--- src/rtl/display_pkg.sv ---
// Shared definitions for the seven-segment display path.
// Holds the update controller state encoding, BCD field widths,
// the saturation ceiling and the scanner's all-anodes-off pattern.
package display_pkg;

  // Width of one packed BCD digit and of a two-digit field.
  localparam int unsigned BCD_NIB_W = 4;
  localparam int unsigned BCD_W     = 2 * BCD_NIB_W;

  // Largest value representable in two decimal digits.
  localparam int unsigned SAT_MAX = 99;

  // Anode pattern that turns every digit off. The anodes are active-low.
  localparam logic [3:0] ANODE_BLANK_ALL = 4'b1111;

  // Update controller sequencing states.
  typedef enum logic [1:0] {
    IDLE  = 2'd0,
    SHIFT = 2'd1,
    DONE  = 2'd2
  } upd_state_e;

  // Two-digit packed BCD value: tens in the upper nibble.
  typedef struct packed {
    logic [BCD_NIB_W-1:0] tens;
    logic [BCD_NIB_W-1:0] ones;
  } bcd2_t;

endpackage

--- src/rtl/bcd_shift_step.sv ---
// One combinational double-dabble step over a two-digit BCD field.
// Ports:
//   bcd_i    - current BCD accumulator (tens in [7:4], ones in [3:0])
//   opnd_i   - remaining binary operand, MSB is shifted into the BCD field
//   bcd_c_o  - accumulator after add-3 correction and left shift
//   opnd_c_o - operand after left shift
module bcd_shift_step
  import display_pkg::*;
#(
  parameter int unsigned VAL_W = 7
) (
  input  logic [BCD_W-1:0] bcd_i,
  input  logic [VAL_W-1:0] opnd_i,
  output logic [BCD_W-1:0] bcd_c_o,
  output logic [VAL_W-1:0] opnd_c_o
);

  logic [BCD_W-1:0] adj;

  // Add 3 to any digit of 5 or more so that the doubling carries into the next decade.
  always_comb begin
    adj = bcd_i;
    if (bcd_i[BCD_NIB_W-1:0] >= BCD_NIB_W'(5)) begin
      adj[BCD_NIB_W-1:0] = bcd_i[BCD_NIB_W-1:0] + BCD_NIB_W'(3);
    end
    if (bcd_i[BCD_W-1:BCD_NIB_W] >= BCD_NIB_W'(5)) begin
      adj[BCD_W-1:BCD_NIB_W] = bcd_i[BCD_W-1:BCD_NIB_W] + BCD_NIB_W'(3);
    end
  end

  // Shift {bcd, operand} left by one. The bit leaving the top of the field is
  // always zero for inputs up to 99, so the truncation is safe.
  assign bcd_c_o  = BCD_W'({adj, opnd_i[VAL_W-1]});
  assign opnd_c_o = {opnd_i[VAL_W-2:0], 1'b0};

endmodule

--- src/rtl/display_update_ctrl.sv ---
// Display update controller for the four-digit seven-segment scanner.
// It accepts score and time values on request, saturates them to two decimal
// digits and converts them to packed BCD over several cycles. It holds the
// results steady for the scanner and generates the game-over blink blanking.
// Ports:
//   clk, rst          - clock and synchronous active-high reset
//   score_bin         - binary score, sampled when a request is accepted
//   time_bin          - binary seconds remaining, sampled when a request is accepted
//   upd_req           - refresh request (level or pulse)
//   upd_ack           - one-cycle pulse when new BCD values are presented
//   busy              - a conversion is in flight
//   game_over         - enables blink mode
//   blink_tick        - one-cycle pulse that toggles the blink phase
//   left_value        - packed BCD score
//   right_value       - packed BCD time
//   blank             - scanner turns all anodes off while high
module display_update_ctrl #(
  parameter int unsigned VAL_W   = 7,
  parameter int unsigned SAT_MAX = display_pkg::SAT_MAX
) (
  input  logic                            clk,
  input  logic                            rst,
  input  logic [VAL_W-1:0]                score_bin,
  input  logic [VAL_W-1:0]                time_bin,
  input  logic                            upd_req,
  output logic                            upd_ack,
  output logic                            busy,
  input  logic                            game_over,
  input  logic                            blink_tick,
  output logic [display_pkg::BCD_W-1:0]   left_value,
  output logic [display_pkg::BCD_W-1:0]   right_value,
  output logic                            blank
);

  import display_pkg::*;

  localparam int unsigned STEP_W = $clog2(VAL_W + 1);
  localparam logic [STEP_W-1:0] STEP_LAST = STEP_W'(VAL_W - 1);
  localparam logic [VAL_W-1:0]  SAT_VAL   = VAL_W'(SAT_MAX);

  upd_state_e         state_q,    state_d;
  logic [VAL_W-1:0]   score_op_q, score_op_d;
  logic [VAL_W-1:0]   time_op_q,  time_op_d;
  bcd2_t              score_bcd_q, score_bcd_d;
  bcd2_t              time_bcd_q,  time_bcd_d;
  logic [STEP_W-1:0]  step_q,     step_d;
  logic               pend_q,     pend_d;
  logic               phase_q,    phase_d;
  logic               blank_q,    blank_d;
  logic               upd_ack_q,  upd_ack_d;
  logic               busy_q,     busy_d;
  bcd2_t              left_q,     left_d;
  bcd2_t              right_q,    right_d;

  logic [VAL_W-1:0]   score_sat_c;
  logic [VAL_W-1:0]   time_sat_c;
  logic [BCD_W-1:0]   score_bcd_step_c;
  logic [BCD_W-1:0]   time_bcd_step_c;
  logic [VAL_W-1:0]   score_op_step_c;
  logic [VAL_W-1:0]   time_op_step_c;

  // Clamp inputs to the two-digit range before conversion.
  assign score_sat_c = (score_bin > SAT_VAL) ? SAT_VAL : score_bin;
  assign time_sat_c  = (time_bin  > SAT_VAL) ? SAT_VAL : time_bin;

  // Score and time convert in lock-step.
  bcd_shift_step #(
    .VAL_W (VAL_W)
  ) u_score_step (
    .bcd_i    (score_bcd_q),
    .opnd_i   (score_op_q),
    .bcd_c_o  (score_bcd_step_c),
    .opnd_c_o (score_op_step_c)
  );

  bcd_shift_step #(
    .VAL_W (VAL_W)
  ) u_time_step (
    .bcd_i    (time_bcd_q),
    .opnd_i   (time_op_q),
    .bcd_c_o  (time_bcd_step_c),
    .opnd_c_o (time_op_step_c)
  );

  // Next-state and output decode.
  always_comb begin
    state_d     = state_q;
    score_op_d  = score_op_q;
    time_op_d   = time_op_q;
    score_bcd_d = score_bcd_q;
    time_bcd_d  = time_bcd_q;
    step_d      = step_q;
    pend_d      = pend_q;
    left_d      = left_q;
    right_d     = right_q;
    upd_ack_d   = 1'b0;

    // Requests that arrive mid-conversion merge into a single pending refresh.
    if (upd_req && (state_q != IDLE)) begin
      pend_d = 1'b1;
    end

    case (state_q)
      IDLE: begin
        if (upd_req || pend_q) begin
          score_op_d  = score_sat_c;
          time_op_d   = time_sat_c;
          score_bcd_d = '0;
          time_bcd_d  = '0;
          step_d      = '0;
          pend_d      = 1'b0;
          state_d     = SHIFT;
        end
      end
      SHIFT: begin
        score_bcd_d = score_bcd_step_c;
        time_bcd_d  = time_bcd_step_c;
        score_op_d  = score_op_step_c;
        time_op_d   = time_op_step_c;
        step_d      = step_q + STEP_W'(1);
        if (step_q == STEP_LAST) begin
          state_d = DONE;
        end
      end
      DONE: begin
        left_d    = score_bcd_q;
        right_d   = time_bcd_q;
        upd_ack_d = 1'b1;
        state_d   = IDLE;
      end
      default: begin
        state_d = IDLE;
      end
    endcase

    busy_d = (state_d != IDLE);

    // Blink phase runs only while game over is active and is independent of conversion.
    if (!game_over) begin
      phase_d = 1'b0;
    end else if (blink_tick) begin
      phase_d = ~phase_q;
    end else begin
      phase_d = phase_q;
    end
    blank_d = game_over & phase_d;
  end

  // State and output registers.
  always_ff @(posedge clk) begin
    if (rst) begin
      state_q     <= IDLE;
      score_op_q  <= '0;
      time_op_q   <= '0;
      score_bcd_q <= '0;
      time_bcd_q  <= '0;
      step_q      <= '0;
      pend_q      <= 1'b0;
      phase_q     <= 1'b0;
      blank_q     <= 1'b0;
      upd_ack_q   <= 1'b0;
      busy_q      <= 1'b0;
      left_q      <= '0;
      right_q     <= '0;
    end else begin
      state_q     <= state_d;
      score_op_q  <= score_op_d;
      time_op_q   <= time_op_d;
      score_bcd_q <= score_bcd_d;
      time_bcd_q  <= time_bcd_d;
      step_q      <= step_d;
      pend_q      <= pend_d;
      phase_q     <= phase_d;
      blank_q     <= blank_d;
      upd_ack_q   <= upd_ack_d;
      busy_q      <= busy_d;
      left_q      <= left_d;
      right_q     <= right_d;
    end
  end

  assign upd_ack     = upd_ack_q;
  assign busy        = busy_q;
  assign blank       = blank_q;
  assign left_value  = left_q;
  assign right_value = right_q;

endmodule
--- config.mk ---
export PLATFORM = asap7
export DESIGN_NAME = display_update_ctrl
export DESIGN_NICKNAME = d
export VERILOG_FILES = /design/src/rtl/display_pkg.sv /design/src/rtl/bcd_shift_step.sv /design/src/rtl/display_update_ctrl.sv
export SDC_FILE = /design/constraint.sdc
export NUM_CORES = 1
export LEC_CHECK = 0
export BUFFER_PORTS_ARGS = -buffer_cell BUFx2_ASAP7_75t_R
export CORE_AREA = 1 1 12.6 8.2
export CORNER = TC
export CTS_CLUSTER_DIAMETER = 50
export DETAILED_ROUTE_END_ITERATION = 8
export DIE_AREA = 0 0 13.6 9.2
export GPL_TIMING_DRIVEN = 0
export PLACE_DENSITY = 0.7
export SKIP_CTS_REPAIR_TIMING = 1
export SYNTH_ARGS = -nofsm -noshare
export SYNTH_HDL_FRONTEND = slang
export SYNTH_SLANG_ARGS = --single-unit
--- constraint.sdc ---
# times in ps, capacitances in fF
create_clock -name clk -period 240 [get_ports clk]
set_input_delay 24 -clock clk [delete_from_list [all_inputs] [get_ports clk]]
set_output_delay 24 -clock clk [all_outputs]
set_load 1 [all_outputs]
==> results of run 1 <==
cell usage after synthesis:
cell type,count
AO221x1,1
BUFx3,3
INVx1,53
INVx2,1
AOI21x1,5
BUFx6f,3
DFFHQNx1,55
NAND2x2,1
AND3x1,9
NOR2x1,2
NAND2x1,20
OAI22x1,4
OA211x2,28
OA21x2,19
XNOR2x2,3
AO21x1,26
BUFx2,14
OR5x1,1
AND2x2,16
AND4x1,9
OR3x1,9
NOR3x1,1
OA31x2,1
AO31x2,1
OAI21x1,5
AO32x1,14
sequential cells by signal, summed over array words and instances (netlist names):
name	cells
time_op_q	7
upd_ack	1
score_bcd_q	8
right_value	8
pend_q	1
busy	1
left_value	8
score_op_q	7
state_q	2
phase_q	1
step_q	3
time_bcd_q	8
metal layers:
metal  share of wire [%]  track usage (%)  up-vias
M3                    41             13.0      163
M4                    12             3.27       30
M7                     0                0        -
M2                    45             21.0     1562
M5                   2.6             1.95        0
M6                     0                0        0
M1                     -                -     1149
area by class of cell:
type / count / area (um^2) / share of cell area (%)
multi-input cells: 175 / 18.2 / 41.3
inverters: 54 / 2.39 / 5.43
clock buffers: 8 / 0.860 / 1.95
repair buffers: 45 / 3.30 / 7.49
well taps: 52 / 1.52 / 3.44
plain buffers: 20 / 1.72 / 3.91
flip-flops and latches: 55 / 16.1 / 36.5
power breakdown:
group	leakage [nW]	switching (mW)	total, mW	internal, mW
Clock	1.04	0.0840	0.148	0.0637
Sequential	12.2	0.00584	0.287	0.281
Combinational	28.7	0.0412	0.0773	0.0361
kinds of logic after synthesis:
family | Yosys count
xor+xnor | 3
flops | 55
simple gates | 68
compound gates | 104
buf+inv | 74
worst max path at each step:
stage                     depth (start not counted)        endpoint  slack, ps       start
final                                             5   score_op_q[2]          9  state_q[1]
after global placement                            5  score_bcd_q[7]         -7  state_q[1]
after detailed placement                          5  score_bcd_q[7]         -8  state_q[1]
after CTS                                         5  score_bcd_q[7]         -8  state_q[1]
after floorplan                                   5  score_bcd_q[3]         21  state_q[1]
after global routing                              5   score_op_q[2]          2  state_q[1]
tightest hold or removal path: stages:
cell,delay (ps)
BUFx2,15
BUFx2,18
OAI21x1,12
AOI21x1,9
==> flow_summary.json, run 1 <==
{
  "critPathMaxStageDelay_ps": 67,
  "slew_violations": 0,
  "yosys-top-cells-area": "DFFHQNx1, OA211x2, INVx1, AO21x1, OA21x2",
  "synth_compound_area_share_pct": 29.9,
  "tns_ps": 0,
  "synth_fa_ha_area_share_pct": 0,
  "synth_comb_area_leader": "compound AO/OA/AOI/OAI gates",
  "crit_path_start_kind": "register",
  "yosysTopAreaCell": "DFFHQNx1",
  "yosysWarnings": 1,
  "antennaDiodeCount": 0,
  "synth_xor_area_share_pct": 1.26,
  "grt_overflow": 0,
  "netlist_instances": 304,
  "worst_setup_path_end_kind": "register",
  "grt_max_degree": 16,
  "fin_ws_ps": 9.40,
  "n_fill_cell": 425,
  "area_growth_pct": 14.9,
  "path_clk_slew_ps": 29,
  "ys_seq_elements": 55,
  "final_common_cell": "BUFx2",
  "fin_nets": 375,
  "required_ps": 289,
  "pre_cts_slack_ps": -8.43,
  "m4_length_um": 92,
  "cts.sinks": 55,
  "reg2reg_from": "state_q[1]",
  "drt-m2-wl_um": 356,
  "critPathBufInv": 2,
  "start_util_pct": 47.2,
  "dp_cells": 392,
  "fmax_ghz": 4.34,
  "r2r_setup_slack_ps": 9,
  "drc": 0,
  "worstPathCellList": "INVx2, AO31x2, BUFx3, AND2x2, OA21x2",
  "htreeDepth": 2,
  "vdd_drop_max_mv": 3.99,
  "cts_tree": "built",
  "worst_path_max_delay_cell": "DFFHQNx2",
  "synth-seq-area-share_pct": 41.9,
  "cts_buffer_depth": 2,
  "layout.cell_area.non_filler_um2": 44.0,
  "drtIter0Drc": 48,
  "critical_path_peak_fanout": 10,
  "drive_above_1_share_pct": 40.6,
  "die_h_um": 9.20,
  "crit_family": "flip-flops",
  "place.gp.congestion": 0.558,
  "p_per_area_nw_per_um2": 11600,
  "outcome": "finished clean",
  "finalSetupViolCount": 0,
  "die-area_um2": 125,
  "wl_per_cell_um": 1.95,
  "relSlewSlack_pct": 77.7,
  "grt_pass1_vias": 2567,
  "firstDrtPassIters": 4,
  "place_hpwl_um": 577,
  "clk_latency_ps": 59,
  "power_mw": 0.512,
  "drv_cap": 0,
  "core_um2": 81.1,
  "power_leakage_nw": 42.0,
  "worst_hold_path.endpoint": "score_op_q[0]",
  "holdWs_ps": 1.55,
  "fin_util_pct": 54.3,
  "fin_crit_sh_pct": 96.1,
  "grt_usage_pct": 7.95,
  "vias": 2904,
  "synth_top_area_share_pct": 41.9,
  "syn_area_per_cell_um2": 0.126,
  "root_buffer": "BUFx4",
  "fp.dieW_um": 13.6,
  "finClkSkew_ps": 3.58,
  "crit_arrival_ps": 279,
  "rsz0062_at_grt": "no",
  "final_antenna_net_count": 0,
  "worst_slew_pin_slew_ps": 71.3,
  "final_cells": 409,
  "rows": 26,
  "r2r_cells": 5,
  "portBuffers": 36,
  "grt_pass1_wl_mm": 1.25,
  "hold_depth": 4,
  "min_from": "score_bin[0]",
  "hold_class": "primary input to register",
  "routed_wl_um": 796,
  "layout_common_cells": "BUFx2, DFFHQNx1, INVx1",
  "worstSetupPathType": "register to register",
  "placedInstanceArea_um2": 42.5,
  "dr_wl_m3_um": 326,
  "synth-simple-area-share_pct": 16.3,
  "reg2reg_to": "score_op_q[2]",
  "post_drt_via_cell_ratio": 7.10,
  "syn-num-nets": 323,
  "cts_buffers": 5,
  "synth_area_um2": 38.3,
  "ioPinCount": 38,
  "min_period_ps": 231,
  "finalHoldViolCount": 0,
  "synth_cell_types": 26
}
No activity file was read; power rests on OpenSTA's default activity.
==> run 2, diff against run 1 <==
--- a/config.mk
+++ b/config.mk
@@ -13,6 +13,7 @@
 export DIE_AREA = 0 0 13.6 9.2
 export GPL_TIMING_DRIVEN = 0
 export PLACE_DENSITY = 0.7
+export SETUP_SLACK_MARGIN = 15.0
 export SKIP_CTS_REPAIR_TIMING = 1
 export SYNTH_ARGS = -nofsm -noshare
 export SYNTH_HDL_FRONTEND = slang
==> flow_summary.json, run 2 (synthesized netlist as in run 1, its figures left out) <==
{
  "final_common_cell": "BUFx2",
  "relSlewSlack_pct": 77.9,
  "start_util_pct": 47.2,
  "p_per_area_nw_per_um2": 11600,
  "vias": 2919,
  "crit_arrival_ps": 279,
  "routed_wl_um": 805,
  "grt_overflow": 0,
  "firstDrtPassIters": 4,
  "grt_pass1_wl_mm": 1.25,
  "place_hpwl_um": 577,
  "rows": 26,
  "rsz0062_at_grt": "yes",
  "grt_pass1_vias": 2567,
  "pre_cts_slack_ps": -8.43,
  "drive_above_1_share_pct": 42.0,
  "finalSetupViolCount": 0,
  "root_buffer": "BUFx4",
  "outcome": "finished clean",
  "core_um2": 81.1,
  "die_h_um": 9.20,
  "wl_per_cell_um": 1.94,
  "clk_latency_ps": 59,
  "antennaDiodeCount": 0,
  "critical_path_peak_fanout": 10,
  "layout_common_cells": "BUFx2, DFFHQNx1, INVx1",
  "final_antenna_net_count": 0,
  "post_drt_via_cell_ratio": 7.02,
  "cts_buffers": 5,
  "die-area_um2": 125,
  "drtIter0Drc": 31,
  "finalHoldViolCount": 0,
  "drc": 0,
  "drv_cap": 0,
  "fin_crit_sh_pct": 92.2,
  "cts.sinks": 55,
  "area_growth_pct": 16.7,
  "fp.dieW_um": 13.6,
  "power_mw": 0.518,
  "grt_usage_pct": 7.95,
  "path_clk_slew_ps": 29,
  "power_leakage_nw": 43.0,
  "slew_violations": 0,
  "fin_util_pct": 55.1,
  "tns_ps": 0,
  "required_ps": 297,
  "worst_setup_path_end_kind": "register",
  "fmax_ghz": 4.52,
  "min_period_ps": 221,
  "worst_slew_pin_slew_ps": 70.7,
  "cts_buffer_depth": 2,
  "crit_path_start_kind": "register",
  "grt_max_degree": 16,
  "place.gp.congestion": 0.558,
  "fin_nets": 382,
  "fin_ws_ps": 18.6,
  "portBuffers": 36,
  "cts_tree": "built",
  "finClkSkew_ps": 3.82,
  "hold_class": "primary input to register",
  "vdd_drop_max_mv": 3.93,
  "htreeDepth": 2,
  "ioPinCount": 38,
  "worstSetupPathType": "register to register"
}
[run 2: changes by cell type in the layout (fill, tap and decap cells not counted), sizes merged]
| cell | change |
|---|---|
| BUF | +7 |
[run 2: final timing paths]
path	start	end	slack (ps)	depth (start not counted)
max	state_q[1]	time_op_q[4]	19	5
min	score_bin[0]	score_op_q[0]	1	4
min reg2reg	time_op_q[6]	time_bcd_q[0]	52	1
max reg2reg	state_q[1]	time_op_q[4]	19	5
[run 2: metrics by stage]
step | area (um^2) | std cells | hold slack, ps
global route | 44.7 | 416 | -0.131
CTS | 43.3 | 400 | -25.2
detailed placement | 42.5 | 392 | 43.0
finish | 44.7 | 416 | 1.12
global placement | 42.5 | 392 | 43.2
floorplan | 38.3 | 304 | 25.9
[run 2: routing by layer]
| metal | wire (um) | GRT usage, % | part of all wire [%] | up-vias |
|---|---|---|---|---|
| M7 | 0 | 0 | 0 | - |
| M6 | 0 | 0 | 0 | 0 |
| M5 | 20 | 1.95 | 2.5 | 0 |
| M4 | 93 | 3.27 | 12 | 30 |
| M3 | 330 | 13.0 | 41 | 170 |
| M2 | 360 | 21.0 | 45 | 1556 |
| M1 | - | - | - | 1163 |
[run 2: critical path, stage by stage (launching register included)]
cell and delay (ps):
DFFHQNx2 67, BUFx3 28, OA211x2 42, BUFx6f 25, AO32x1 31, OA21x2 24
[run 2: cell type report]
class	count	area (um^2)
tap	52	1.52
fill	433	36.4
timing repair buffer	52	3.91
multi-input combinational	175	18.2
buffer	20	1.75
sequential	55	16.1
inverter	54	2.39
clock buffer	8	0.860
[run 2: power by group]
group | leakage, nW | switching [mW] | internal, mW
combinational | 29.7 | 0.0423 | 0.0404
sequential | 12.2 | 0.00584 | 0.281
clock | 1.04 | 0.0845 | 0.0637
==> run 3, diff against run 2 <==
--- a/config.mk
+++ b/config.mk
@@ -12,6 +12,7 @@
 export DETAILED_ROUTE_END_ITERATION = 8
 export DIE_AREA = 0 0 13.6 9.2
 export GPL_TIMING_DRIVEN = 0
+export MAX_ROUTING_LAYER = M5
 export PLACE_DENSITY = 0.7
 export SETUP_SLACK_MARGIN = 15.0
 export SKIP_CTS_REPAIR_TIMING = 1
==> flow_summary.json, run 3 (synthesized netlist as in run 1, its figures left out) <==
{
  "htreeDepth": 2,
  "power_switching_mw": 0.133,
  "cts_tree": "built",
  "grt_max_degree": 16,
  "fin_crit_sh_pct": 92.2,
  "p_per_area_nw_per_um2": 11600,
  "ioPinCount": 38,
  "rows": 26,
  "slew_violations": 0,
  "cts_buffer_depth": 2,
  "drc": 0,
  "grt_pass1_vias": 2555,
  "rsz0062_at_grt": "yes",
  "tns_ps": 0,
  "fp.dieW_um": 13.6,
  "p_int_mw": 0.385,
  "worst_setup_path_end_kind": "register",
  "finalHoldViolCount": 0,
  "crit_arrival_ps": 270,
  "routed_wl_um": 804,
  "worst_hold_path.endpoint": "score_op_q[0]",
  "wl_per_cell_um": 1.93,
  "required_ps": 289,
  "drv_cap": 0,
  "critical_path_peak_fanout": 10,
  "crit_path_start_kind": "register",
  "vdd_drop_max_mv": 3.93,
  "path_clk_slew_ps": 29,
  "min_period_ps": 221,
  "place.gp.congestion": 0.570,
  "root_buffer": "BUFx4",
  "reg2reg_from": "state_q[1]",
  "worstSetupPathType": "register to register",
  "power_leakage_nw": 43.0,
  "min_from": "score_bin[0]",
  "start_util_pct": 47.2,
  "grt_usage_pct": 10.3,
  "reg2reg_to": "score_bcd_q[7]",
  "clk_latency_ps": 59,
  "die-area_um2": 125,
  "firstDrtPassIters": 3,
  "finClkSkew_ps": 3.53,
  "antennaDiodeCount": 0,
  "dp_cells": 392,
  "grt_pass1_wl_mm": 1.25,
  "r2r_setup_slack_ps": 19,
  "finalSetupViolCount": 0,
  "cts_buffers": 5,
  "vias": 2919,
  "post_drt_via_cell_ratio": 7.02,
  "core_um2": 81.1,
  "hold_depth": 4,
  "cts.sinks": 55,
  "fmax_ghz": 4.52,
  "final_cells": 416,
  "pwr-share-seq_pct": 55.5,
  "final_common_cell": "BUFx2",
  "worst_slew_pin_slew_ps": 70.3,
  "relSlewSlack_pct": 78.0,
  "place_hpwl_um": 577,
  "final_antenna_net_count": 0,
  "hold_class": "primary input to register",
  "grt_overflow": 0,
  "drtIter0Drc": 34,
  "layout_common_cells": "BUFx2, DFFHQNx1, INVx1",
  "holdWs_ps": 0.679,
  "fin_nets": 382,
  "outcome": "finished clean",
  "die_h_um": 9.20,
  "n_fill_cell": 433,
  "portBuffers": 36,
  "r2r_cells": 5,
  "area_growth_pct": 16.7,
  "comb_power_share_pct": 16.0,
  "drive_above_1_share_pct": 42.0,
  "switching_share_pct": 25.6,
  "p_clk_share_pct": 28.5
}
==> run 3: cell counts in the layout (fill, tap and decap cells not counted) <==
Identical to the previous run, type by type.
==> run 3: stage by stage <==
stage               worst slack (ps)  instance area (um^2)  util, %  power (mW)
floorplan                       21.2                  38.3        -       0.357
global placement               -7.54                  42.5     52.3       0.373
global route                    11.8                  44.7     55.1       0.531
CTS                            -8.37                  43.3     53.4       0.511
finish                          18.7                  44.7     55.1       0.518
detailed placement             -8.49                  42.5     52.3       0.373
==> run 3: area by class of cell <==
class	count	area [um^2]	area share (%)
multi-input cells	175	18.2	40.8
repair buffers	52	3.91	8.74
inverters	54	2.39	5.35
plain buffers	20	1.75	3.91
clock buffers	8	0.860	1.92
flip-flops and latches	55	16.1	35.9
well taps	52	1.52	3.39
==> run 3: power groups by stage <==
stage | sequential [mW] | clock, mW | combinational (mW)
after floorplan | 0.298 | 0 | 0.0588
after global placement | 0.299 | 0 | 0.0739
after detailed placement | 0.299 | 0 | 0.0744
after CTS | 0.287 | 0.149 | 0.0747
after global routing | 0.288 | 0.157 | 0.0859
final | 0.287 | 0.148 | 0.0829
==> run 3: per-layer routing <==
layer	wire, um	GRT usage [%]
M2	380	21.6
M3	330	13.1
M4	74	2.69
M5	19	1.81
M6	0	-
M7	0	-
==> run 3: worst max path at each step <==
stage	start	endpoint	slack, ps	cells past startpoint
floorplan	state_q[1]	score_bcd_q[3]	21	5
finish	state_q[1]	score_bcd_q[7]	19	5
global route	state_q[1]	score_op_q[2]	12	5
CTS	state_q[1]	score_bcd_q[7]	-8	5
detailed placement	state_q[1]	score_bcd_q[7]	-8	5
global placement	state_q[1]	score_bcd_q[7]	-8	5
==> run 3: worst max-delay path, stage by stage (launching register included) <==
cell and delay [ps]:
DFFHQNx2 67, INVx2 25, AO31x2 40, BUFx3 31, OA21x2 27, OA21x2 20
